[config.mk]
export PLATFORM = asap7
export DESIGN_NAME = multicycle_control_flat
export DESIGN_NICKNAME = d
export VERILOG_FILES = /design/src/rtl/multicycle_control_if.sv /design/src/rtl/multicycle_control.sv /design/src/flat_wrapper.sv
export SDC_FILE = /design/constraint.sdc
export NUM_CORES = 1
export LEC_CHECK = 0
export ABC_CLOCK_PERIOD_IN_PS = 1150
export BUFFER_PORTS_ARGS = -buffer_cell BUFx2_ASAP7_75t_R
export CELL_PAD_IN_SITES_DETAIL_PLACEMENT = 1
export CELL_PAD_IN_SITES_GLOBAL_PLACEMENT = 1
export CORE_MARGIN = 1
export CORE_UTILIZATION = 50
export CORNER = BC
export CTS_BUF_LIST = BUFx16f_ASAP7_75t_R
export CTS_CLUSTER_SIZE = 12
export DETAILED_ROUTE_END_ITERATION = 10
export HOLD_SLACK_MARGIN = 5.0
export PLACE_DENSITY = 0.88
export SETUP_SLACK_MARGIN = 20.0
export SLEW_MARGIN = 5
export SYNTH_ARGS = -nofsm -noshare
export SYNTH_HDL_FRONTEND = slang
export SYNTH_SLANG_ARGS = --single-unit
export TNS_END_PERCENT = 100
[constraint.sdc]
# times in ps, capacitances in fF
create_clock -name clk_i -period 1150 [get_ports clk_i]
set_clock_uncertainty 15 [all_clocks]
set_input_delay 230 -clock clk_i [delete_from_list [all_inputs] [get_ports clk_i]]
set_output_delay 230 -clock clk_i [all_outputs]
set_load 2 [all_outputs]
[src/rtl/multicycle_control_if.sv]
// Bundle of fetch, decoder, data-memory and status signals between the LEGv8 multi-cycle
// sequencer (master) and its surrounding datapath/memories (slave).
interface multicycle_control_if #(
    parameter int unsigned PC_W = 64
);
    logic            run;
    logic            imem_req;
    logic            imem_ready;
    logic [31:0]     instr_in;
    logic [PC_W-1:0] pc;
    logic [31:0]     ir_out;
    logic            dec_ubranch;
    logic            dec_branch;
    logic            dec_memread;
    logic            dec_memwrite;
    logic            dec_regwrite;
    logic [31:0]     dec_imm;
    logic            alu_zero;
    logic            dmem_req;
    logic            dmem_we;
    logic            dmem_ready;
    logic            rf_we;
    logic            retired;
    logic [2:0]      state;
    logic            timeout_err;

    modport master (
        input  run, imem_ready, instr_in, dec_ubranch, dec_branch, dec_memread, dec_memwrite,
               dec_regwrite, dec_imm, alu_zero, dmem_ready,
        output imem_req, pc, ir_out, dmem_req, dmem_we, rf_we, retired, state, timeout_err
    );

    modport slave (
        output run, imem_ready, instr_in, dec_ubranch, dec_branch, dec_memread, dec_memwrite,
               dec_regwrite, dec_imm, alu_zero, dmem_ready,
        input  imem_req, pc, ir_out, dmem_req, dmem_we, rf_we, retired, state, timeout_err
    );
endinterface

[src/rtl/multicycle_control.sv]
// LEGv8 multi-cycle sequencer: owns PC and IR, steps each instruction through
// FETCH/DECODE/EXEC/MEM/WB with req/ready memory handshakes and a wait-timeout trap.
module multicycle_control #(
    parameter int unsigned     PC_W        = 64,
    parameter logic [PC_W-1:0] RESET_PC    = '0,
    parameter int unsigned     MEM_TIMEOUT = 16
) (
    input logic                  clk_i,
    input logic                  rst_i,
    multicycle_control_if.master bus_io
);
    typedef enum logic [2:0] {
        StIdle   = 3'd0,
        StFetch  = 3'd1,
        StDecode = 3'd2,
        StExec   = 3'd3,
        StMem    = 3'd4,
        StWb     = 3'd5,
        StErr    = 3'd6
    } state_e;

    localparam int unsigned CntW = $clog2(MEM_TIMEOUT + 2);

    state_e          state_q;
    logic [PC_W-1:0] pc_q;
    logic [PC_W-1:0] npc_q;
    logic [31:0]     ir_q;
    logic [CntW-1:0] wait_q;
    logic            retired_q;
    logic            terr_q;

    logic            taken;
    logic [PC_W-1:0] imm_off;
    logic [PC_W-1:0] npc_calc;
    logic            wait_hit;

    // ir_q[24] distinguishes CBNZ (1) from CBZ (0).
    assign taken    = bus_io.dec_ubranch | (bus_io.dec_branch & (bus_io.alu_zero ^ ir_q[24]));
    assign imm_off  = PC_W'($signed(bus_io.dec_imm)) << 2;
    assign npc_calc = taken ? (pc_q + imm_off) : (pc_q + PC_W'(4));
    assign wait_hit = (MEM_TIMEOUT != 0) && (wait_q == CntW'(MEM_TIMEOUT));

    always_ff @(posedge clk_i or posedge rst_i) begin
        if (rst_i) begin
            state_q   <= StIdle;
            pc_q      <= RESET_PC;
            npc_q     <= '0;
            ir_q      <= '0;
            wait_q    <= '0;
            retired_q <= 1'b0;
            terr_q    <= 1'b0;
        end else begin
            retired_q <= 1'b0;
            unique case (state_q)
                StIdle: begin
                    if (bus_io.run) state_q <= StFetch;
                end
                StFetch: begin
                    if (bus_io.imem_ready) begin
                        ir_q    <= bus_io.instr_in;
                        wait_q  <= '0;
                        state_q <= StDecode;
                    end else if (wait_hit) begin
                        terr_q  <= 1'b1;
                        state_q <= StErr;
                    end else begin
                        wait_q <= wait_q + 1'b1;
                    end
                end
                StDecode: state_q <= StExec;
                StExec: begin
                    npc_q <= npc_calc;
                    if (bus_io.dec_memread || bus_io.dec_memwrite) begin
                        state_q <= StMem;
                    end else if (bus_io.dec_regwrite) begin
                        state_q <= StWb;
                    end else begin
                        pc_q      <= npc_calc;
                        retired_q <= 1'b1;
                        state_q   <= bus_io.run ? StFetch : StIdle;
                    end
                end
                StMem: begin
                    if (bus_io.dmem_ready) begin
                        wait_q <= '0;
                        if (bus_io.dec_memread) begin
                            state_q <= StWb;
                        end else begin
                            pc_q      <= npc_q;
                            retired_q <= 1'b1;
                            state_q   <= bus_io.run ? StFetch : StIdle;
                        end
                    end else if (wait_hit) begin
                        terr_q  <= 1'b1;
                        state_q <= StErr;
                    end else begin
                        wait_q <= wait_q + 1'b1;
                    end
                end
                StWb: begin
                    pc_q      <= npc_q;
                    retired_q <= 1'b1;
                    state_q   <= bus_io.run ? StFetch : StIdle;
                end
                StErr: state_q <= StErr;
                default: state_q <= StErr;
            endcase
        end
    end

    assign bus_io.imem_req    = (state_q == StFetch);
    assign bus_io.dmem_req    = (state_q == StMem);
    assign bus_io.dmem_we     = (state_q == StMem) & bus_io.dec_memwrite;
    assign bus_io.rf_we       = (state_q == StWb);
    assign bus_io.pc          = pc_q;
    assign bus_io.ir_out      = ir_q;
    assign bus_io.retired     = retired_q;
    assign bus_io.state       = state_q;
    assign bus_io.timeout_err = terr_q;
endmodule
[src/flat_wrapper.sv]
// flat-port wrapper written by rule: the top's interface ports become plain ports
module multicycle_control_flat 
#(
    parameter int unsigned     PC_W        = 64,
    parameter logic [PC_W-1:0] RESET_PC    = '0,
    parameter int unsigned     MEM_TIMEOUT = 16
)
  (clk_i, rst_i, bus_io_run, bus_io_imem_ready, bus_io_instr_in, bus_io_dec_ubranch, bus_io_dec_branch, bus_io_dec_memread, bus_io_dec_memwrite, bus_io_dec_regwrite, bus_io_dec_imm, bus_io_alu_zero, bus_io_dmem_ready, bus_io_imem_req, bus_io_pc, bus_io_ir_out, bus_io_dmem_req, bus_io_dmem_we, bus_io_rf_we, bus_io_retired, bus_io_state, bus_io_timeout_err);
  multicycle_control_if #(.PC_W(PC_W)) bus_io_i ();
  input logic clk_i;
  input logic rst_i;
  input wire logic [$bits(bus_io_i.run)-1:0] bus_io_run;
  input wire logic [$bits(bus_io_i.imem_ready)-1:0] bus_io_imem_ready;
  input wire logic [$bits(bus_io_i.instr_in)-1:0] bus_io_instr_in;
  input wire logic [$bits(bus_io_i.dec_ubranch)-1:0] bus_io_dec_ubranch;
  input wire logic [$bits(bus_io_i.dec_branch)-1:0] bus_io_dec_branch;
  input wire logic [$bits(bus_io_i.dec_memread)-1:0] bus_io_dec_memread;
  input wire logic [$bits(bus_io_i.dec_memwrite)-1:0] bus_io_dec_memwrite;
  input wire logic [$bits(bus_io_i.dec_regwrite)-1:0] bus_io_dec_regwrite;
  input wire logic [$bits(bus_io_i.dec_imm)-1:0] bus_io_dec_imm;
  input wire logic [$bits(bus_io_i.alu_zero)-1:0] bus_io_alu_zero;
  input wire logic [$bits(bus_io_i.dmem_ready)-1:0] bus_io_dmem_ready;
  output wire logic [$bits(bus_io_i.imem_req)-1:0] bus_io_imem_req;
  output wire logic [$bits(bus_io_i.pc)-1:0] bus_io_pc;
  output wire logic [$bits(bus_io_i.ir_out)-1:0] bus_io_ir_out;
  output wire logic [$bits(bus_io_i.dmem_req)-1:0] bus_io_dmem_req;
  output wire logic [$bits(bus_io_i.dmem_we)-1:0] bus_io_dmem_we;
  output wire logic [$bits(bus_io_i.rf_we)-1:0] bus_io_rf_we;
  output wire logic [$bits(bus_io_i.retired)-1:0] bus_io_retired;
  output wire logic [$bits(bus_io_i.state)-1:0] bus_io_state;
  output wire logic [$bits(bus_io_i.timeout_err)-1:0] bus_io_timeout_err;
  assign bus_io_i.run = bus_io_run;
  assign bus_io_i.imem_ready = bus_io_imem_ready;
  assign bus_io_i.instr_in = bus_io_instr_in;
  assign bus_io_i.dec_ubranch = bus_io_dec_ubranch;
  assign bus_io_i.dec_branch = bus_io_dec_branch;
  assign bus_io_i.dec_memread = bus_io_dec_memread;
  assign bus_io_i.dec_memwrite = bus_io_dec_memwrite;
  assign bus_io_i.dec_regwrite = bus_io_dec_regwrite;
  assign bus_io_i.dec_imm = bus_io_dec_imm;
  assign bus_io_i.alu_zero = bus_io_alu_zero;
  assign bus_io_i.dmem_ready = bus_io_dmem_ready;
  assign bus_io_imem_req = bus_io_i.imem_req;
  assign bus_io_pc = bus_io_i.pc;
  assign bus_io_ir_out = bus_io_i.ir_out;
  assign bus_io_dmem_req = bus_io_i.dmem_req;
  assign bus_io_dmem_we = bus_io_i.dmem_we;
  assign bus_io_rf_we = bus_io_i.rf_we;
  assign bus_io_retired = bus_io_i.retired;
  assign bus_io_state = bus_io_i.state;
  assign bus_io_timeout_err = bus_io_i.timeout_err;
  multicycle_control #(.PC_W(PC_W), .RESET_PC(RESET_PC), .MEM_TIMEOUT(MEM_TIMEOUT)) u_core (.clk_i(clk_i), .rst_i(rst_i), .bus_io(bus_io_i));
endmodule
# --- Word-level counts from Yosys, hierarchy flattened ---
# Cells that the tools add are included.
totals:
  regBits: 170
  elab_cells: 62
op_classes:
  n_addsub: 3
  n_eq_ne: 13
  n_mux: 28
  n_bitwise: 4
  n_reduce_logical: 7
ops:
  columns: ["op", "n"]
  rows:
  - ["two-way mux 64 bit", 5]
  - ["case mux 64 bit (3 select lines)", 1]
  - ["adder 64 x 3 -> 64 bit (second input constant)", 1]
  - ["adder 64 bit", 1]
  - ["two-way mux 3 bit", 7]
  - ["case mux 3 bit (6 select lines)", 1]
  - ["two-way mux 5 bit", 3]
  - ["!= test 2 bit (second input constant)", 7]
  - ["case mux 5 bit (2 select lines)", 1]
  - ["two-way mux 1 bit", 8]
  - ["equality test 3 x 2 -> 1 bit (second input constant)", 2]
  - ["equality test 3 bit (second input constant)", 2]
  - ["adder 5 x 1 -> 5 bit (second input constant)", 1]
  - ["equality test 5 bit (second input constant)", 1]
  - ["AND reduction 5 bit", 1]
  - ["equality test 3 x 1 -> 1 bit (second input constant)", 1]
  - ["zero test 3 bit", 1]
  - ["case mux 1 bit (3 select lines)", 1]
  - ["AND reduction 3 bit", 1]
  - ["nonzero test 3 bit", 1]
  - ["AND 1 bit", 2]
  - ["case mux 1 bit (2 select lines)", 1]
  - ["AND reduction 2 bit", 1]
  - ["nonzero test 2 bit", 1]
  - ["other kinds (3)", 3]

# --- Longest topological paths before layout ---
# Gate-level depths: netlist of the first run.
depth:
  depth_word: 7
  depth_mapped: 18
  mapped_depth_nobuf: 14

# --- Worst setup path after synthesis of the first run ---
# OpenSTA, ideal clock, no wires.
synth_timing:
  path_kind: "input to register"
  startpoint: "in bus_io_alu_zero"
  endpoint: "reg u_core.pc_q[34] (netlist: u_core.bus_io.pc[34])"
  setup_time_ps: 5.4
  t_arrival_ps: 594.3
  required_time_ps: 1129.6
  setup_slack_ps: 535.3
  cell_stages: 17
  path_cell_list: "XNOR2x2 -> OA211x2 -> BUFx2 -> OR2x2 -> BUFx2 -> FAx1 -> AND2x2 -> MAJx2 -> OA31x2 -> AO221x1 -> AND4x1 -> OAI21x1 -> AO21x1 -> BUFx3 -> OR4x1 -> OA211x2 -> OA22x2"
synth_via:
  elab_chain_cells: 7
synth_rtl:
  columns: ["item", "line", "source"]
  rows:
  - ["start, declared", "flat_wrapper.sv:21", "input wire logic [$bits(bus_io_i.alu_zero)-1:0] bus_io_alu_zero;"]
  - ["bitwise XOR 1 bit", "multicycle_control.sv:38", "assign taken = bus_io.dec_ubranch | (bus_io.dec_branch & (bus_io.alu_zero ^ ir_q[24]));"]
  - ["AND 1 bit", "multicycle_control.sv:38", null]
  - ["OR 1 bit", "multicycle_control.sv:38", null]
  - ["two-way mux 64 bit", "multicycle_control.sv:40", "assign npc_calc = taken ? (pc_q + imm_off) : (pc_q + PC_W'(4));"]
  - ["two-way mux 64 bit", "multicycle_control.sv:75", "end else if (bus_io.dec_regwrite) begin"]
  - ["two-way mux 64 bit", "multicycle_control.sv:73", "if (bus_io.dec_memread || bus_io.dec_memwrite) begin"]
  - ["case mux 64 bit (3 select lines)", "multicycle_control.sv:54", "unique case (state_q)"]
  - ["end signal, assigned", "multicycle_control.sv:78", "pc_q <= npc_calc;"]
  - ["end signal, assigned", "multicycle_control.sv:89", "pc_q <= npc_q;"]
  - ["end signal, assigned", "multicycle_control.sv:101", "pc_q <= npc_q;"]
  - ["end, declared", "multicycle_control.sv:25", "logic [PC_W-1:0] pc_q;"]
# No other way between the ends. The select of a mux whose other input is x is not followed.
# A chain may end at the register's enable or synchronous reset.

# --- Worst setup path after layout of the first run ---
layout_timing:
  startpoint: "in bus_io_alu_zero"
  endpoint: "reg u_core.npc_q[63]"
layout_via:
  elab_chain_cells: 4
layout_rtl:
  columns: ["item", "line", "source"]
  rows:
  - ["bitwise XOR 1 bit", "multicycle_control.sv:38", null]
  - ["AND 1 bit", "multicycle_control.sv:38", null]
  - ["OR 1 bit", "multicycle_control.sv:38", null]
  - ["two-way mux 64 bit", "multicycle_control.sv:40", null]
  - ["end signal, assigned", "multicycle_control.sv:72", "npc_q <= npc_calc;"]
  - ["end, declared", "multicycle_control.sv:26", "logic [PC_W-1:0] npc_q;"]
# No other way between the ends.

==> results of run 1 <==
Yosys cell counts (36+ instances only):
cell / count / area [um^2]
OA21x2: 109 / 11.1
OR2x2: 36 / 3.15
INVx1: 174 / 7.61
AND3x1: 142 / 12.4
NAND2x1: 79 / 6.91
OR4x1: 55 / 5.61
XNOR2x2: 64 / 10.3
NOR2x1: 51 / 4.46
OA211x2: 77 / 8.98
AO21x1: 116 / 10.1
OR3x1: 147 / 12.9
OAI21x1: 42 / 4.90
AOI21x1: 85 / 9.91
AND4x1: 56 / 5.72
AND2x2: 140 / 12.2
DFFASRHQNx1: 170 / 64.4
BUFx2: 158 / 11.5
metrics by stage:
stage | util [%] | total power (W)
2_1_floorplan | - | 0.00176
3_3_place_gp | 53.7 | 0.00195
3_5_place_dp | 53.7 | 0.00197
4_1_cts | 55.7 | 0.00225
5_1_grt | 55.7 | 0.00232
6_report | 55.7 | 0.00226
state kept, by name, indices dropped and copies added, names as in the netlist:
register,flops
u_core.npc_q,64
u_core.wait_q,5
u_core.bus_io.pc,64
u_core.bus_io.state,3
u_core.bus_io.ir_out,32
u_core.bus_io.retired,1
u_core.bus_io.timeout_err,1
final cells by class:
type,count,area [um^2],area share [%]
multi-input cells,1440,155,59.0
clock inverters,15,4.08,1.55
flip-flops and latches,170,64.4,24.5
repair buffers,188,13.9,5.28
well taps,160,4.67,1.77
clock buffers,17,5.45,2.07
inverters,176,7.79,2.96
tie cells,170,7.44,2.83
cell families after synthesis:
kind of cell | Yosys count
AND/OR/NAND/NOR | 796
AO/OA/AOI/OAI | 568
buffers and inverters | 342
flip-flops | 170
XOR/XNOR | 68
adder cells (fa/ha/maj) | 8
other | 1
final timing paths:
path	slack, ps	from	cells past startpoint	endpoint
min in group asynchronous	174	rst_i	2	u_core.bus_io.ir_out[5]
worst min-delay path	23	u_core.npc_q[47]	1	u_core.npc_q[47]
worst max register to register	549	u_core.bus_io.ir_out[24]	10	u_core.npc_q[63]
max in group asynchronous	750	rst_i	3	u_core.bus_io.pc[54]
worst max-delay path	421	bus_io_alu_zero	11	u_core.npc_q[63]
worst min register to register	23	u_core.npc_q[47]	1	u_core.npc_q[47]
per-layer routing:
metal / track usage (%) / vias up / wire length [um]
M5: 3.21 / 0 / 211
M3: 32.8 / 1559 / 3780
M2: 31.9 / 11800 / 2320
M6: 0 / 0 / 0
M1: - / 7330 / -
M7: 0 / - / 0
M4: 3.95 / 196 / 823
power by group through the flow:
stage | combinational, W | clock (W) | sequential (W)
after global routing | 0.00150 | 0.000284 | 0.000533
after floorplan | 0.00131 | 0 | 0.000455
after global placement | 0.00142 | 0 | 0.000525
final | 0.00146 | 0.000274 | 0.000527
after CTS | 0.00145 | 0.000275 | 0.000525
after detailed placement | 0.00144 | 0 | 0.000530
==> summary.md, run 1 <==
| Metric | Value |
|---|---|
| Outcome | `finished clean` |
| Clk Latency, worst-skew pair | `between 50 and 60 ps` |
| Max IR drop VDD | `between 3 and 4 mV` |
| Residual DRC | `0` |
| Placed insts | `~2300` |
| Post-cts gate resize count | `0` |
| CTS tree | `built` |
| Clock root buffer master | `BUFx16f` |
| Total setup buffers inserted after CTS | `0` |
| Synth-to-Final Area Change | `9.69%` |
| Drt total wl | `between 7000 and 8000 um` |
| Slowest cell on crit path | `AND2x2` |
| CP Class | `primary input to flop` |
| Number of buffers and inverters on the critical path | `1` |
| # Max-Cap Violations | `0` |
| Net Sw Frac | `approximately 47%` |
| Largest net degree at the start of global routing | `98` |
| F_max | `around 1400 MHz` |
| Register share of total power | `between 20% and 30%` |
| Final setup violation count | `0` |
| Share of layout cells above drive strength 1 | `roughly a third` |
| Cells after Synth | `approximately 2000` |
| CTS buffer count | `17` |
| H-tree depth | `4` |
| Seq/Total Area, Yosys | `between 20% and 30%` |
| Final instance area | `263 um^2` |
| Final GP Congestion | `0.626` |
| Vias | `approximately 21000` |
| Die Wd | `about 24 um` |
| CTS sink count | `between 150 and 200` |
| DPL Wire Length | `between 5000 and 6000 um` |
| Seq cells post-synth | `170` |
| Sum Neg Setup Slack | `0 ps` |
| Leak | `around 150 nW` |
| DR WL/cell | `about 3.1 um` |
| Site Rows | `80` |
| CP max stage delay | `between 90 and 100 ps` |
| Worst EP required | `1175 ps` |
| Total track usage | `14.8%` |
| Simple-Gate Fraction of Synth Area | `a little under a third` |
| Most frequent cells in the layout | `BUFx2, INVx1, DFFASRHQNx1, TIEHIx1, OR3x1` |
| Die ar. | `roughly 570 um^2` |
| Worst-path fanout max | `just over 60` |
| Post-CTS Hold Buffers | `0` |
| Final setup margin | `421 ps` |
| Final Hold Vio Count | `0` |
| Most used cell, CP | `AND2x2` |
| Placeable Area | `472 um^2` |
| Main combinational cell family by area after synthesis | `simple AND/OR/NAND/NOR gates` |
| Nets | `2239` |
| Commonest non-fill, non-tap cell in the layout | `BUFx2` |
| Min-Delay Path Class | `flop to flop` |
| Post-synthesis cell area | `roughly 240 um^2` |
| Pwr Density | `between 8000 and 9000 nW/um^2` |
| Largest delay share family, worst path | `compound AO/OA/AOI/OAI gates` |
| Die Y | `~24 um` |
| Primary FF master, synth | `DFFASRHQNx1` |
| Unrepaired setup endpoints after global routing | `false` |
| FILL cells | `about 3400` |
| WP data arrival | `roughly 750 ps` |
| Final ANT Viol Nets | `0` |
| Drt initial violations | `approximately 640` |
| Mean Syn Cell Area | `~0.12 um^2` |
| Clock Tree Buf Depth | `2` |
| Vias in the first global route | `19000` |
| Post-synth cell types | `44` |
| Final period utilization | `between 60% and 70%` |
| Ys async rst share | `100%` |
| Fin. max-slew vios | `0` |
| Ports | `180` |
| Clock network power share | `between 10% and 20%` |
| Combinational group share of total power | `64.6%` |
| Fin crit period | `~730 ps` |
| Initial Utilization | `about 51%` |
| Startpoint Class | `primary input` |
| YS warnings | `1` |
| Post-synthesis adder-cell area fraction | `0.468%` |
| Compound-Gate Fraction of Synth Area | `~28%` |
| Router iterations before antenna repair | `4` |
| Worst path cell trace | `BUFx2, XNOR2x2, AO21x1, AND2x2, AO32x1, AND2x2, AND2x2, AO221x1, OA211x2, OR4x1, OA211x2` |
| Register clock-pin slew on the reported worst setup and hold paths | `between 10 and 15 ps` |
| Antenna Cells | `0` |
| Hold_ws | `between 20 and 25 ps` |
| Dpl ws | `385 ps` |
| Vias per cell | `~8.9` |
| Total gr overflow | `0` |
| DP Area | `253 um^2` |
| Xor-xnor portion of the synthesized cell area | `between 4 and 5%` |
| Psw | `about 0.0011 W` |
| Non-filler instance count after layout | `between 2000 and 2500` |
| First-pass GRT wire length | `around 11000 um` |
| Power Internal | `around 0.0012 W` |
| Port Buffers | `between 150 and 200` |
| Critical path capture point type | `flop` |
| Relative slew slack | `a little under a fifth` |
| Slew @ Worst Pin | `approximately 260 ps` |
(Power assumes the default switching activity.)
==> run 2, diff against run 1 <==
- ABC_AREA: default -> 1
- ABC_CLOCK_PERIOD_IN_PS: 1150 -> 640
- CORE_UTILIZATION: 50 -> 43
- PLACE_DENSITY: 0.88 -> 0.81
- clock period: 1150 -> 640 ps (I/O delays scaled with it)
==> summary.md, run 2 <==
| Metric | Value |
|---|---|
| Outcome | `finished clean` |
| Site Rows | `~90` |
| Unrepaired setup endpoints after global routing | `false` |
| CTS sink count | `between 150 and 200` |
| DPL Wire Length | `around 5500 um` |
| Largest delay share family, worst path | `simple AND/OR/NAND/NOR gates` |
| Commonest non-fill, non-tap cell in the layout | `INVx1` |
| Synth top area share | `between 20% and 30%` |
| Final setup violation count | `0` |
| CTS buffer count | `17` |
| Worst path cell trace | `BUFx2, INVx1, OAI21x1, OAI21x1, BUFx6f, NAND2x1, NAND2x2, FAx1, INVx1, NOR2x1, AOI21x1, OAI21x1, NAND2x1, AOI21x1, NAND2x1, NAND3x1, AOI21x1, OAI21x1` |
| Slowest cell on crit path | `NAND2x1` |
| Register clock-pin slew on the reported worst setup and hold paths | `roughly 12 ps` |
| Clk Latency, worst-skew pair | `54 ps` |
| Die Wd | `about 26 um` |
| Fin crit period | `a little under 500 ps` |
| Dpl ws | `around 130 ps` |
| Commonest cells in the netlist | `INVx1, NAND2x1, OAI21x1` |
| Final ANT Viol Nets | `0` |
| F_max | `between 2000 and 2500 MHz` |
| Min-delay src | `u_core.bus_io.pc[18]` |
| Total setup buffers inserted after CTS | `0` |
| Worst EP required | `roughly 660 ps` |
| Post-synthesis cell area | `about 240 um^2` |
| First-pass GRT wire length | `between 10000 and 15000 um` |
| Synth top area cells | `DFFASRHQNx1, OAI21x1, AOI21x1, NAND2x1, NOR2x1` |
| Die Y | `roughly 26 um` |
| Min-Delay Path Class | `flop to flop` |
| Clock root buffer master | `BUFx16f` |
| DR WL/cell | `2.63 um` |
| Worst-path fanout max | `58` |
| Router iterations before antenna repair | `4` |
| Post-synth cell types | `38` |
| Residual DRC | `0` |
| Final Hold Vio Count | `0` |
| Synth area leader | `DFFASRHQNx1` |
| Reg2Reg Depth | `17` |
| Total track usage | `roughly 12%` |
| Most frequent cell after synthesis | `INVx1` |
| Seq cells post-synth | `between 150 and 200` |
| CTS tree | `built` |
| WHS Path Cells | `1` |
| RR Startpoint | `u_core.bus_io.ir_out[24]` |
| Final GP Congestion | `around 0.64` |
| Clock Tree Buf Depth | `2` |
| Ys async rst share | `100%` |
| Nets | `around 2400` |
| Sum Neg Setup Slack | `0 ps` |
| Most frequent cells in the layout | `INVx1, NAND2x1, OAI21x1` |
| Post-cts gate resize count | `0` |
| Most used cell, CP | `OAI21x1` |
| Initial Utilization | `a little over two fifths` |
| Placeable Area | `566 um^2` |
| Die ar. | `between 600 and 700 um^2` |
| Reg2Reg Setup Slack | `192 ps` |
| Mean Syn Cell Area | `around 0.12 um^2` |
| CP Class | `primary input to flop` |
| Share of layout cells above drive strength 1 | `~18%` |
| Vias per cell | `~7.5` |
| Startpoint Class | `primary input` |
| Pwr Density | `between 15000 and 20000 nW/um^2` |
| Seq/Total Area, Yosys | `approximately a quarter` |
| Max IR drop VDD | `4.43 mV` |
| # Max-Cap Violations | `0` |
| Total gr overflow | `0` |
| Drt total wl | `6730 um` |
| Slew @ Worst Pin | `around 240 ps` |
| Final period utilization | `76.0%` |
| WP data arrival | `505 ps` |
| H-tree depth | `4` |
| Largest net degree at the start of global routing | `around 110` |
| YS warnings | `1` |
| Number of buffers and inverters on the critical path | `4` |
| Cells after Synth | `2073` |
| Relative slew slack | `approximately a quarter` |
| Tot Pwr | `just over 0.004 W` |
| Antenna Cells | `0` |
| Port Buffers | `~180` |
| Post-CTS Hold Buffers | `0` |
| Final setup margin | `around 150 ps` |
| Primary FF master, synth | `DFFASRHQNx1` |
| Drt initial violations | `approximately 260` |
| Fin. max-slew vios | `0` |
| Ports | `180` |
| CP max stage delay | `about 45 ps` |
| Reg2Reg Capture Point | `u_core.bus_io.pc[58]` |
| Vias in the first global route | `about 18000` |
| Hold endpoint | `u_core.bus_io.pc[18]` |
| Synth-to-Final Area Change | `11.2%` |
| Leak | `143 nW` |
| Critical path capture point type | `flop` |
| Vias | `19200` |
==> run 2: cell types whose count changed after synthesis, sizes merged, moves of 64 or more <==
cell,before,now
NAND2,79,296
OAI21,42,256
NOR2,51,223
INV,176,334
AOI21,85,242
OR3,147,2
OA21,109,6
AND3,142,45
BUF,166,82
AND2,140,64
OA211,77,1
XOR2,4,79
AO21,116,180
==> run 2: kinds of logic (layout without fill, tap and decap cells) <==
family          Yosys count  count (layout)  synth area share [%]
other cells               1             170                0.0179
buf+inv                 416             557                  8.81
xor+xnor                 80              80                  5.24
flops                   170             170                  26.3
simple gates            701             701                  27.9
fa+ha+maj                 1               1                0.0834
compound gates          704             704                  31.6
==> run 2: layer usage <==
metal | GRT usage (%) | wire (um) | vias to the layer above
M7 | 0 | 0 | -
M6 | 0 | 3 | 0
M5 | 2.63 | 169 | 2
M4 | 3.52 | 634 | 148
M3 | 25.7 | 3390 | 997
M2 | 27.5 | 2530 | 11000
M1 | - | - | 7082
==> run 2: area by class of cell <==
| cell class | instances | area, um^2 |
|---|---|---|
| Tap cell | 176 | 5.13 |
| Fill cell | 3949 | 294 |
| Inverter | 334 | 14.8 |
| Tie cell | 170 | 7.44 |
| Clock inverter | 14 | 1.65 |
| Multi-Input combinational cell | 1486 | 159 |
| Sequential cell | 170 | 64.4 |
| Timing Repair Buffer | 192 | 14.5 |
| Clock buffer | 17 | 5.45 |
==> run 2: worst max path at each step <==
| stage | from | cells after the start | endpoint |
|---|---|---|---|
| finish | bus_io_alu_zero | 18 | u_core.bus_io.pc[58] |
| global route | bus_io_alu_zero | 18 | u_core.bus_io.pc[42] |
| CTS | bus_io_alu_zero | 18 | u_core.npc_q[34] |
| detailed placement | bus_io_alu_zero | 18 | u_core.bus_io.pc[18] |
| global placement | bus_io_alu_zero | 18 | u_core.bus_io.pc[18] |
| floorplan | rst_i | 1 | u_core.bus_io.ir_out[0] |
==> run 2: report_power, final <==
group	internal (W)	total, W	switching [W]	leakage, nW
Combinational	0.00106	0.00282	0.00176	116
Clock	0.000257	0.000449	0.000192	6.44
Sequential	0.000681	0.000859	0.000178	19.8
==> run 2: metrics by stage <==
| step | hold slack [ps] | utilization [%] | instances | area, um^2 |
|---|---|---|---|---|
| CTS | 23.6 | 48.1 | 2559 | 272 |
| finish | 23.7 | 48.1 | 2559 | 272 |
| global placement | 23.1 | 46.8 | 2528 | 265 |
| floorplan | 21.9 | - | 2242 | 252 |
| detailed placement | 23.3 | 46.8 | 2528 | 265 |
| global route | 25.4 | 48.1 | 2559 | 272 |
